--- src/rtl/mode1_max_stream.sv ---
// ---------------------------------------------------------------------------
// mode1_max_stream
//
// Streaming max-reduction engine for softmax mode 1. A vector of IEEE-layout
// floating-point elements arrives two per beat over a valid/ready handshake.
// The block keeps a running maximum and presents the final value on a held
// valid/ready output. That value feeds the b operand of the mode-2 subtract
// stage.
//
// Ports
//   clk        : clock
//   reset      : synchronous active-high reset
//   start      : one-cycle pulse; latches num_pairs and begins a reduction
//                (ignored unless the block is idle)
//   num_pairs  : number of element pairs (beats) in the vector; 0 = empty
//   in_valid   : inp0/inp1 carry a valid pair
//   in_ready   : block accepts a pair this cycle (registered)
//   inp0       : element 2k
//   inp1       : element 2k+1
//   max_out    : reduction result, held while max_valid && !max_ready
//   max_valid  : max_out is final (registered)
//   max_ready  : consumer accepts max_out
//   busy       : high from the cycle after start until the result handshake
// ---------------------------------------------------------------------------
`ifndef EXPONENT
`define EXPONENT 5
`endif
`ifndef MANTISSA
`define MANTISSA 10
`endif
`ifndef DATAWIDTH
`define DATAWIDTH (1 + `EXPONENT + `MANTISSA)
`endif

module mode1_max_stream #(
  parameter int PAIR_CNT_W = 16
) (
  input  logic                  clk,
  input  logic                  reset,
  input  logic                  start,
  input  logic [PAIR_CNT_W-1:0] num_pairs,
  input  logic                  in_valid,
  output logic                  in_ready,
  input  logic [`DATAWIDTH-1:0] inp0,
  input  logic [`DATAWIDTH-1:0] inp1,
  output logic [`DATAWIDTH-1:0] max_out,
  output logic                  max_valid,
  input  logic                  max_ready,
  output logic                  busy
);

  localparam int W   = `DATAWIDTH;
  localparam int EXP = `EXPONENT;
  localparam int MAN = `MANTISSA;

  // -infinity: sign set, exponent all ones, mantissa zero. Every finite or
  // infinite non-NaN value compares >= this, so it is the neutral start value.
  localparam logic [W-1:0] NEG_INF = {1'b1, {EXP{1'b1}}, {MAN{1'b0}}};

  typedef enum logic [1:0] {
    IDLE  = 2'd0,
    ACCUM = 2'd1,
    DONE  = 2'd2
  } state_t;

  // Strict "a > b" in IEEE order for non-NaN operands. Signed zeros are
  // treated as equal; otherwise sign decides, then magnitude (inverted for
  // negatives). The magnitude field compares correctly as an unsigned integer
  // because exponent sits above mantissa.
  function automatic logic fp_gt(input logic [W-1:0] a, input logic [W-1:0] b);
    logic          a_zero;
    logic          b_zero;
    logic [W-2:0]  a_mag;
    logic [W-2:0]  b_mag;
    logic          gt;
    a_mag  = a[W-2:0];
    b_mag  = b[W-2:0];
    a_zero = (a_mag == '0);
    b_zero = (b_mag == '0);
    if (a_zero && b_zero) begin
      gt = 1'b0;
    end else if (!a[W-1] && b[W-1]) begin
      gt = 1'b1;
    end else if (a[W-1] && !b[W-1]) begin
      gt = 1'b0;
    end else if (!a[W-1]) begin
      gt = (a_mag > b_mag);
    end else begin
      gt = (a_mag < b_mag);
    end
    return gt;
  endfunction

  // State and registered outputs
  state_t                state_q,     state_d;
  logic [PAIR_CNT_W-1:0] remaining_q, remaining_d;
  logic [W-1:0]          run_max_q,   run_max_d;
  logic [W-1:0]          max_out_q,   max_out_d;
  logic                  in_ready_q,  in_ready_d;
  logic                  max_valid_q, max_valid_d;
  logic                  busy_q,      busy_d;

  // Datapath: pair reduction then running update. Ties keep the earlier
  // operand in both stages (inp0 within a pair, the old run_max across beats).
  logic [W-1:0] pair_max;
  logic [W-1:0] run_upd;
  logic         accept;

  always_comb begin
    pair_max = fp_gt(inp1, inp0) ? inp1 : inp0;
    run_upd  = fp_gt(pair_max, run_max_q) ? pair_max : run_max_q;
  end

  // in_ready_q is only ever high in ACCUM, so this also gates off in_valid
  // outside the accumulation phase.
  assign accept = in_valid && in_ready_q;

  always_comb begin
    state_d     = state_q;
    remaining_d = remaining_q;
    run_max_d   = run_max_q;
    max_out_d   = max_out_q;
    in_ready_d  = in_ready_q;
    max_valid_d = max_valid_q;
    busy_d      = busy_q;

    unique case (state_q)
      IDLE: begin
        in_ready_d  = 1'b0;
        max_valid_d = 1'b0;
        busy_d      = 1'b0;
        if (start) begin
          run_max_d = NEG_INF;
          busy_d    = 1'b1;
          if (num_pairs != '0) begin
            remaining_d = num_pairs;
            in_ready_d  = 1'b1;
            state_d     = ACCUM;
          end else begin
            // Empty vector: the result is -infinity, available next cycle.
            remaining_d = '0;
            max_out_d   = NEG_INF;
            max_valid_d = 1'b1;
            state_d     = DONE;
          end
        end
      end

      ACCUM: begin
        if (accept) begin
          run_max_d   = run_upd;
          remaining_d = remaining_q - 1'b1;
          if (remaining_q == PAIR_CNT_W'(1)) begin
            // Last beat: publish the updated maximum directly so max_valid
            // rises on the very next cycle.
            max_out_d   = run_upd;
            max_valid_d = 1'b1;
            in_ready_d  = 1'b0;
            state_d     = DONE;
          end
        end
      end

      DONE: begin
        // max_out_q is not touched here, so it holds while the consumer stalls.
        // start is deliberately not looked at in this state.
        if (max_ready) begin
          max_valid_d = 1'b0;
          busy_d      = 1'b0;
          state_d     = IDLE;
        end
      end

      default: begin
        state_d     = IDLE;
        in_ready_d  = 1'b0;
        max_valid_d = 1'b0;
        busy_d      = 1'b0;
      end
    endcase
  end

  always_ff @(posedge clk) begin
    if (reset) begin
      state_q     <= IDLE;
      remaining_q <= '0;
      run_max_q   <= '0;
      max_out_q   <= '0;
      in_ready_q  <= 1'b0;
      max_valid_q <= 1'b0;
      busy_q      <= 1'b0;
    end else begin
      state_q     <= state_d;
      remaining_q <= remaining_d;
      run_max_q   <= run_max_d;
      max_out_q   <= max_out_d;
      in_ready_q  <= in_ready_d;
      max_valid_q <= max_valid_d;
      busy_q      <= busy_d;
    end
  end

  assign in_ready  = in_ready_q;
  assign max_valid = max_valid_q;
  assign max_out   = max_out_q;
  assign busy      = busy_q;

endmodule

--- config.mk ---
export PLATFORM = asap7
export DESIGN_NAME = mode1_max_stream
export DESIGN_NICKNAME = d
export VERILOG_FILES = /design/src/rtl/mode1_max_stream.sv
export SDC_FILE = /design/constraint.sdc
export NUM_CORES = 1
export LEC_CHECK = 0
export BUFFER_PORTS_ARGS = -buffer_cell BUFx2_ASAP7_75t_R
export CAP_MARGIN = 15
export CORE_MARGIN = 1
export CORE_UTILIZATION = 41
export CORNER = TC
export DETAILED_ROUTE_END_ITERATION = 10
export PLACE_DENSITY = 0.73
export SLEW_MARGIN = 20
export SYNTH_ARGS = -nofsm -noshare
export SYNTH_HDL_FRONTEND = slang
export SYNTH_SLANG_ARGS = --single-unit
--- constraint.sdc ---
# times in ps, capacitances in fF
create_clock -name clk -period 1160 [get_ports clk]
set_input_delay 232 -clock clk [delete_from_list [all_inputs] [get_ports clk]]
set_output_delay 232 -clock clk [all_outputs]
set_load 2 [all_outputs]
==> results of run 1 <==
[through the flow]
| step | utilization [%] | cell area, sq um | setup slack [ps] | hold WS [ps] |
|---|---|---|---|---|
| final | 46.2 | 75.9 | 337 | 53.2 |
| after global routing | 46.2 | 75.9 | 325 | 54.5 |
| after CTS | 46.2 | 75.9 | 346 | 53.2 |
| after detailed placement | 45.6 | 75.0 | 284 | 53.8 |
| after global placement | 45.1 | 74.1 | 237 | 53.7 |
| after floorplan | - | 69.2 | 421 | 50.5 |
[critical path: cells and delay by family]
family          cells  cell delay (ps)
xor+xnor            1               32
simple gates        5              233
compound gates      8              309
buf+inv             2               68
[cell type report]
class / count / area (sq um) / share of cell area [%]
clock inverter: 1 / 0.102 / 0.134
sequential: 53 / 15.5 / 20.4
multi-input combinational: 427 / 48.0 / 63.3
tap: 94 / 2.74 / 3.61
inverter: 62 / 2.71 / 3.57
clock buffer: 7 / 0.831 / 1.09
timing repair buffer: 77 / 6.02 / 7.93
[report_power, final]
| group | leakage (nW) | switching (W) | internal (W) | total [W] |
|---|---|---|---|---|
| Combinational | 47.1 | 0.0000551 | 0.0000447 | 0.0000998 |
| Sequential | 11.8 | 0.00000735 | 0.0000640 | 0.0000714 |
| Clock | 1.17 | 0.0000183 | 0.0000136 | 0.0000320 |
[path summary, 6_finish.rpt]
| kind | start | endpoint | slack, ps | cells after the start |
|---|---|---|---|---|
| setup / recovery | inp1[14] | run_max_q[0] | 337 | 16 |
| hold reg to reg | max_out[8] | max_out[8] | 53 | 1 |
| setup reg to reg | run_max_q[11] | max_out[10] | 679 | 12 |
| hold / removal | max_out[8] | max_out[8] | 53 | 1 |
[cells in the mapped netlist (all sizes together)]
master / n
OA31: 14
AO32: 11
OA221: 1
AOI221: 1
INV: 62
OA21: 23
OR2: 13
AO22: 6
AND5: 9
OR5: 2
AOI211: 17
AND2: 24
XNOR2: 13
XOR2: 2
MAJ: 3
AO31: 6
AND3: 49
AOI22: 6
OAI21: 14
NAND3: 4
AOI21: 12
AO21: 67
AO222: 2
AO33: 1
AO221: 6
DFFHQN: 53
AND4: 11
OR3: 20
OA211: 6
NAND2: 25
OAI22: 5
AO211: 3
OR4: 16
OA22: 3
OA33: 1
BUF: 34
NOR2: 31
[state kept, by name, summed over array words and instances, names as in the netlist]
name         count
max_valid        1
run_max_q       16
max_out         16
state_q          2
in_ready         1
busy             1
remaining_q     16
[cell families (layout without fill, tap and decap cells)]
logic type,count (synthesis),in the layout
AOI/OAI and AO/OA,205,205
xor gates and xnor gates,15,15
adders and majority gates,3,3
buffers and inverters,96,147
DFF,53,53
and+or+nand+nor,204,204
[routing by layer]
| layer | track usage, % | wire (um) |
|---|---|---|
| M7 | 0 | 0 |
| M5 | 2.27 | 54 |
| M4 | 1.26 | 114 |
| M2 | 19.4 | 617 |
| M6 | 0 | 0 |
| M3 | 17.2 | 786 |
==> flow_summary.json, run 1 <==
{
  "syn_area_per_cell_sq_um": 0.120,
  "nNetsFinal": 679,
  "placed_cells": 713,
  "finalWirelength_mm": 1.57,
  "n_fill_cell": 855,
  "die_w_um": 15.0,
  "slowest_delay_ps": 73,
  "clock_latency_ps": 61,
  "slowest_stage": "NAND2x1",
  "instances_no_fill": 721,
  "area_growth_pct": 9.76,
  "cts_tree": "built",
  "clock.fmax_ghz": 1.22,
  "synthAdderAreaFrac_pct": 0.569,
  "hold_viol_final": 0,
  "power.total_w": 0.000203,
  "cts_buffers": 5,
  "hpwlAfterDp_mm": 1.21,
  "synth_comb_area_leader": "compound AO/OA/AOI/OAI gates",
  "p_leak_nw": 60.1,
  "status": "finished, final reports clean",
  "design.core.area_sq_um": 164,
  "rows": 47,
  "ys_seq_elements": 53,
  "start_util_pct": 42.0,
  "grt_pass1_wl_mm": 2.54,
  "skew_ps": 5.11,
  "synthTopCellsByArea": "DFFHQNx1 22%, AO21x1 8.2%, AND3x1 6.1%, OA31x2 4.4%, AOI211x1 4.3%",
  "cp_max_fo": 23,
  "layout_min_cycle_time_ps": 823,
  "path_clk_slew_ps": 29,
  "clock_sinks": 53,
  "grt_overflow": 0,
  "yosysWarnings": 1,
  "wire_per_inst_um": 2.18,
  "vias_per_cell": 7.91,
  "die_y_um": 15.0,
  "cap_viol_max_count": 0,
  "synth-simple-area-share_pct": 27.5,
  "grt_setup_unrepaired": "false",
  "yosys.area.top_type": "DFFHQNx1",
  "drive_above_1_share_pct": 32.1,
  "synth_top_area_share_pct": 22.3,
  "grt_pass1_vias": 5364,
  "synth.net_count": 629,
  "final_common_cell": "BUFx2",
  "cts_resized": 0,
  "ir_drop_uv": 879,
  "maxSlewHeadroom_pct": 46.8,
  "drv_slew": 0,
  "dr.first_iter.drc_count": 102,
  "dr.pass1.iters": 4,
  "antenna_cells": 0,
  "worst_setup_path_start_kind": "input pin",
  "gp_congestion": 0.567,
  "end_kind": "flip-flop",
  "synth_compound_area_share_pct": 37.8,
  "synth_cells": 576,
  "track_usage_pct": 8.31,
  "hp-class": "flip-flop to flip-flop",
  "arrival_ps": 880,
  "antenna_left": 0,
  "clock_tree.buffer_depth": 2,
  "drcViolationCount": 0,
  "fin_crit_sh_pct": 71.0,
  "crit_required_ps": 1217,
  "setup_viol": 0,
  "cts_hold_buf": 0,
  "synth_area_sq_um": 69.2,
  "yosysSeqAreaShare_pct": 22.3,
  "mostFrequentLayoutCells": "71 x BUFx2, 65 x AO21x1, 62 x INVx1, 53 x DFFHQNx1, 48 x AND3x1",
  "synth-xor-area-share_pct": 3.54,
  "final.setup.tns_ps": 0,
  "vias": 5704,
  "numPortBuffers": 71,
  "io-pin-count": 72,
  "synthDistinctLibCells": 43,
  "worstSetupPathType": "input pin to flip-flop",
  "htree_levels": 2,
  "die_area_sq_um": 225,
  "tightest_slew_ps": 170,
  "grt_max_degree": 33,
  "cts_setup_buffers": 0,
  "power.density_nw_per_um2": 2680,
  "cts_root_buf": "BUFx4",
  "path_cells": "BUFx2 -> XNOR2x2 -> AND4x1 -> AND4x1 -> OAI21x1 -> OAI21x1 -> AOI21x1 -> NAND2x1 -> AO21x1 -> OA21x2 -> AND5x1 -> OA21x2 -> AOI211x1 -> BUFx6f -> OR3x1 -> AO33x2"
}
Power figures use the tool's default switching activity.
==> run 2: changes to the inputs <==
Settings changed: PLACE_DENSITY 0.73 to 0.75.
Clock period 1160 ps to 730 ps, I/O delays scaled along.
==> flow_summary.json, run 2 (synthesis results as in run 1) <==
{
  "cts_buffers": 5,
  "final.setup.tns_ps": 0,
  "finalWirelength_mm": 1.55,
  "multiInputGateArea_sq_um": 48.0,
  "cts_root_buf": "BUFx4",
  "cts_tree": "built",
  "clkPwrFrac_pct": 14.7,
  "startpoint": "inp1[9]",
  "worst_setup_path_start_kind": "input pin",
  "clock_latency_ps": 63,
  "hp-class": "flip-flop to flip-flop",
  "vias": 5695,
  "die_y_um": 15.0,
  "drv_slew": 0,
  "ir_drop_uv": 1160,
  "die_area_sq_um": 225,
  "grt_overflow": 0,
  "grt_setup_unrepaired": "false",
  "antenna_left": 0,
  "cts_resized": 0,
  "drive_above_1_share_pct": 32.6,
  "mostFrequentLayoutCells": "71 x BUFx2, 65 x AO21x1, 62 x INVx1, 53 x DFFHQNx1, 48 x AND3x1",
  "htree_levels": 2,
  "gp_congestion": 0.598,
  "drcViolationCount": 0,
  "hpwlAfterDp_mm": 1.21,
  "cts_setup_buffers": 0,
  "switchingPower_w": 0.000130,
  "io-pin-count": 72,
  "grt_pass1_wl_mm": 2.51,
  "wl_m4_um": 125,
  "antenna_cells": 0,
  "cap_viol_max_count": 0,
  "final_util_pct": 46.2,
  "setup_viol": 0,
  "worstReg2RegStart": "run_max_q[11]",
  "layout_min_cycle_time_ps": 666,
  "track_usage_pct": 8.21,
  "final_common_cell": "BUFx2",
  "sequentialPowerShare_pct": 35.8,
  "nNetsFinal": 684,
  "cts_hold_buf": 0,
  "clock.fmax_ghz": 1.50,
  "power.density_nw_per_um2": 4170,
  "area_growth_pct": 9.87,
  "design.core.area_sq_um": 164,
  "path_clk_slew_ps": 30,
  "numPortBuffers": 71,
  "worstSetupPathType": "input pin to flip-flop",
  "rows": 47,
  "maxSlewHeadroom_pct": 49.5,
  "n_fill_cell": 841,
  "tightest_slew_ps": 162,
  "status": "finished, final reports clean",
  "seqCellArea_sq_um": 15.5,
  "wire_per_inst_um": 2.14,
  "die_w_um": 15.0,
  "clock_tree.buffer_depth": 2,
  "start_util_pct": 42.0,
  "p_int_w": 0.000187,
  "cp_max_fo": 17,
  "wl_m2_um": 603,
  "arrival_ps": 725,
  "min_from": "max_out[9]",
  "switching_share_pct": 41.0,
  "crit_required_ps": 789,
  "grt_pass1_vias": 5303,
  "grt_max_degree": 35,
  "power_frac_comb_pct": 49.5,
  "dr.first_iter.drc_count": 134,
  "wl_m3_um": 768,
  "fin_crit_sh_pct": 91.2,
  "dr.pass1.iters": 4,
  "skew_ps": 6.42,
  "clock_sinks": 53,
  "vias_per_cell": 7.84,
  "hold_viol_final": 0,
  "instances_no_fill": 726,
  "end_kind": "flip-flop",
  "p_leak_nw": 59.9,
  "placed_cells": 718
}
-- run 2: cell count changes in the layout (fill, tap and decap cells not counted), sizes merged --
cell,before,now
BUF,84,87
INV,63,65
-- run 2: path summary, 6_finish.rpt --
| check | end | slack (ps) | cells past startpoint |
|---|---|---|---|
| worst min register to register | max_out[9] | 52 | 1 |
| worst min-delay path | max_out[9] | 52 | 1 |
| worst max register to register | run_max_q[12] | 247 | 12 |
| worst max-delay path | run_max_q[12] | 64 | 16 |
-- run 2: power by group through the flow --
stage	logic (W)	clock network, W	registers (W)
floorplan	0.000137	0	0.000114
global placement	0.000154	0	0.000117
detailed placement	0.000156	0	0.000117
CTS	0.000156	0.0000469	0.000113
global route	0.000164	0.0000493	0.000114
finish	0.000157	0.0000466	0.000113
-- run 2: layout make-up --
class / count / area share (%)
multi-input combinational: 427 / 63.2
sequential: 53 / 20.3
timing repair buffer: 82 / 8.16
tap: 94 / 3.61
inverter: 62 / 3.57
clock buffer: 5 / 0.672
clock inverter: 3 / 0.422
-- run 2: worst max-delay path, stage by stage --
cell and delay [ps]:
BUFx2 23, XNOR2x1 23, OA211x2 39, AO221x1 34, AOI22x1 17, OAI21x1 22
AO21x2 50, NAND2x1 53, AO211x2 43, AND4x1 33, AND4x1 37, AO31x2 31
AOI211x1 59, BUFx6f 46, NAND2x2 35, AOI211x1 26
-- run 2: layer usage --
layer / share of wire (%) / track usage, %
M2: 39 / 19.3
M3: 49 / 16.5
M4: 8.1 / 1.57
M5: 3.5 / 2.38
M6: 0 / 0
M7: 0 / 0
-- run 2: metrics by stage --
step	power (W)	hold WS, ps	setup slack (ps)	instance area (sq um)
6_report	0.000317	52.0	64.1	76.0
5_1_grt	0.000327	53.6	48.0	76.0
4_1_cts	0.000316	52.5	70.9	76.0
3_5_place_dp	0.000273	53.4	4.99	75.1
3_3_place_gp	0.000270	54.4	15.2	75.1
2_1_floorplan	0.000250	50.5	77.5	69.2
==> run 3: changes to the inputs <==
Settings changed: GPL_TIMING_DRIVEN set to 0.
==> flow_summary.json, run 3 (synthesis results as in run 1) <==
{
  "clock.fmax_ghz": 1.56,
  "dr.first_iter.drc_count": 143,
  "placed_cells": 739,
  "maxSlewHeadroom_pct": 74.6,
  "layout_min_cycle_time_ps": 642,
  "hold_depth": 1,
  "hold_viol_final": 0,
  "start_util_pct": 42.0,
  "wire_per_inst_um": 2.24,
  "fin_crit_sh_pct": 87.9,
  "r2r_end": "run_max_q[7]",
  "worst_setup_path_start_kind": "input pin",
  "cap_viol_max_count": 0,
  "cts_setup_buffers": 0,
  "dr.pass1.iters": 4,
  "hpwlAfterDp_mm": 1.31,
  "cts_root_buf": "BUFx4",
  "cts_buffers": 5,
  "area_growth_pct": 12.6,
  "path_clk_slew_ps": 28,
  "power.density_nw_per_um2": 4230,
  "gp_congestion": 0.568,
  "cp_num_cells": 17,
  "n_fill_cell": 853,
  "crit_top_cell": "AND4x1",
  "finalWirelength_mm": 1.67,
  "path_cells": "BUFx2 -> XNOR2x2 -> AND4x1 -> AND4x1 -> OAI21x1 -> OAI21x1 -> AO21x1 -> BUFx3 -> OA21x2 -> OR3x1 -> AND5x1 -> AND4x1 -> OA211x2 -> AO211x2 -> BUFx6f -> OA31x2 -> AO32x1",
  "antenna_cells": 0,
  "cts_resized": 0,
  "setup_viol": 0,
  "cp_max_fo": 10,
  "worstReg2RegStart": "run_max_q[11]",
  "nNetsFinal": 705,
  "cts_hold_buf": 0,
  "drive_above_1_share_pct": 34.8,
  "clock_latency_ps": 61,
  "clock_tree.buffer_depth": 2,
  "grt_max_degree": 17,
  "slowest_delay_ps": 48,
  "multiInputGateArea_sq_um": 48.0,
  "grt_overflow": 0,
  "startpoint": "inp1[14]",
  "arrival_ps": 688,
  "grt_pass1_vias": 5593,
  "worstSetupPathType": "input pin to flip-flop",
  "drv_slew": 0,
  "die_w_um": 15.0,
  "status": "finished, final reports clean",
  "final.setup.tns_ps": 0,
  "final_common_cell": "BUFx2",
  "critPathCapture": "run_max_q[7]",
  "vias_per_cell": 7.85,
  "p_leak_nw": 62.3,
  "track_usage_pct": 8.89,
  "seqCellArea_sq_um": 15.5,
  "cts_tree": "built",
  "htree_levels": 2,
  "antenna_left": 0,
  "end_kind": "flip-flop",
  "io-pin-count": 72,
  "grt_pass1_wl_mm": 2.66,
  "die_y_um": 15.0,
  "instances_no_fill": 747,
  "skew_ps": 5.87,
  "critical-path-top-delay-family": "compound AO/OA/AOI/OAI gates",
  "crit_required_ps": 777,
  "hp-class": "flip-flop to flip-flop",
  "tightest_slew_ps": 81.4,
  "r2r_setup_slack_ps": 263,
  "die_area_sq_um": 225,
  "slowest_stage": "AND5x1",
  "critPathBufInv": 3,
  "design.core.area_sq_um": 164,
  "rows": 47,
  "clock_sinks": 53,
  "grt_setup_unrepaired": "false",
  "drcViolationCount": 0,
  "numPortBuffers": 69,
  "ff2ff_path_depth": 13,
  "mostFrequentLayoutCells": "95 x BUFx2, 65 x AO21x1, 62 x INVx1, 53 x DFFHQNx1, 48 x AND3x1",
  "vias": 5866,
  "ir_drop_uv": 1400
}
## run 3: changes by cell type in the layout (fill, tap and decap cells not counted)
cell    change
INVx6       -1
BUFx10      +1
BUFx4f      +1
INVx5       -1
BUFx6f      +5
BUFx3       -8
BUFx2      +24
## run 3: power breakdown
group / internal, W / switching (W)
clock network: 0.0000217 / 0.0000295
logic: 0.0000748 / 0.0000914
registers: 0.000102 / 0.00000996
## run 3: worst reg2reg max path: stages (launching register included)
cell	delay, ps
DFFHQNx1	55
BUFx2	33
AND4x1	37
AND5x1	43
AND5x1	43
INVx1	10
AO21x1	22
OR4x1	36
OR3x1	35
INVx1	17
AO211x2	41
BUFx6f	32
OA31x2	29
AO32x1	24
## run 3: routing by layer
layer  GRT usage, %  routed length [um]  vias up
M1                -                   -     2261
M2             20.5                 640     3157
M3             18.0                 814      388
M4             1.42                 147       58
M5             2.69                  63        2
M6            0.509                   3        0
M7                0                   0        -
## run 3: worst min path at each step
stage	start	endpoint	slack (ps)
floorplan	max_out[8]	max_out[8]	50
global placement	max_out[9]	max_out[9]	54
detailed placement	max_out[8]	max_out[8]	54
CTS	max_out[8]	max_out[8]	54
global route	max_out[8]	max_out[8]	56
finish	max_out[8]	max_out[8]	54
## run 3: layout make-up
class / instances / share of cell area (%)
Timing Repair Buffer: 69 / 6.46
Buffer: 34 / 3.78
Tap cell: 94 / 3.52
Clock inverter: 1 / 0.131
Clock buffer: 7 / 1.07
Sequential cell: 53 / 19.9
Inverter: 62 / 3.48
Multi-Input combinational cell: 427 / 61.7
## run 3: metrics by stage
stage | instance area, sq um | utilization [%] | hold slack, ps | total power (W) | worst slack [ps]
floorplan | 69.2 | - | 50.5 | 0.000250 | 77.5
global placement | 76.9 | 46.8 | 54.1 | 0.000278 | 31.1
detailed placement | 76.9 | 46.8 | 54.3 | 0.000280 | 25.4
CTS | 77.9 | 47.3 | 53.6 | 0.000329 | 93.2
global route | 77.9 | 47.3 | 55.6 | 0.000340 | 75.1
finish | 77.9 | 47.3 | 53.8 | 0.000329 | 88.5
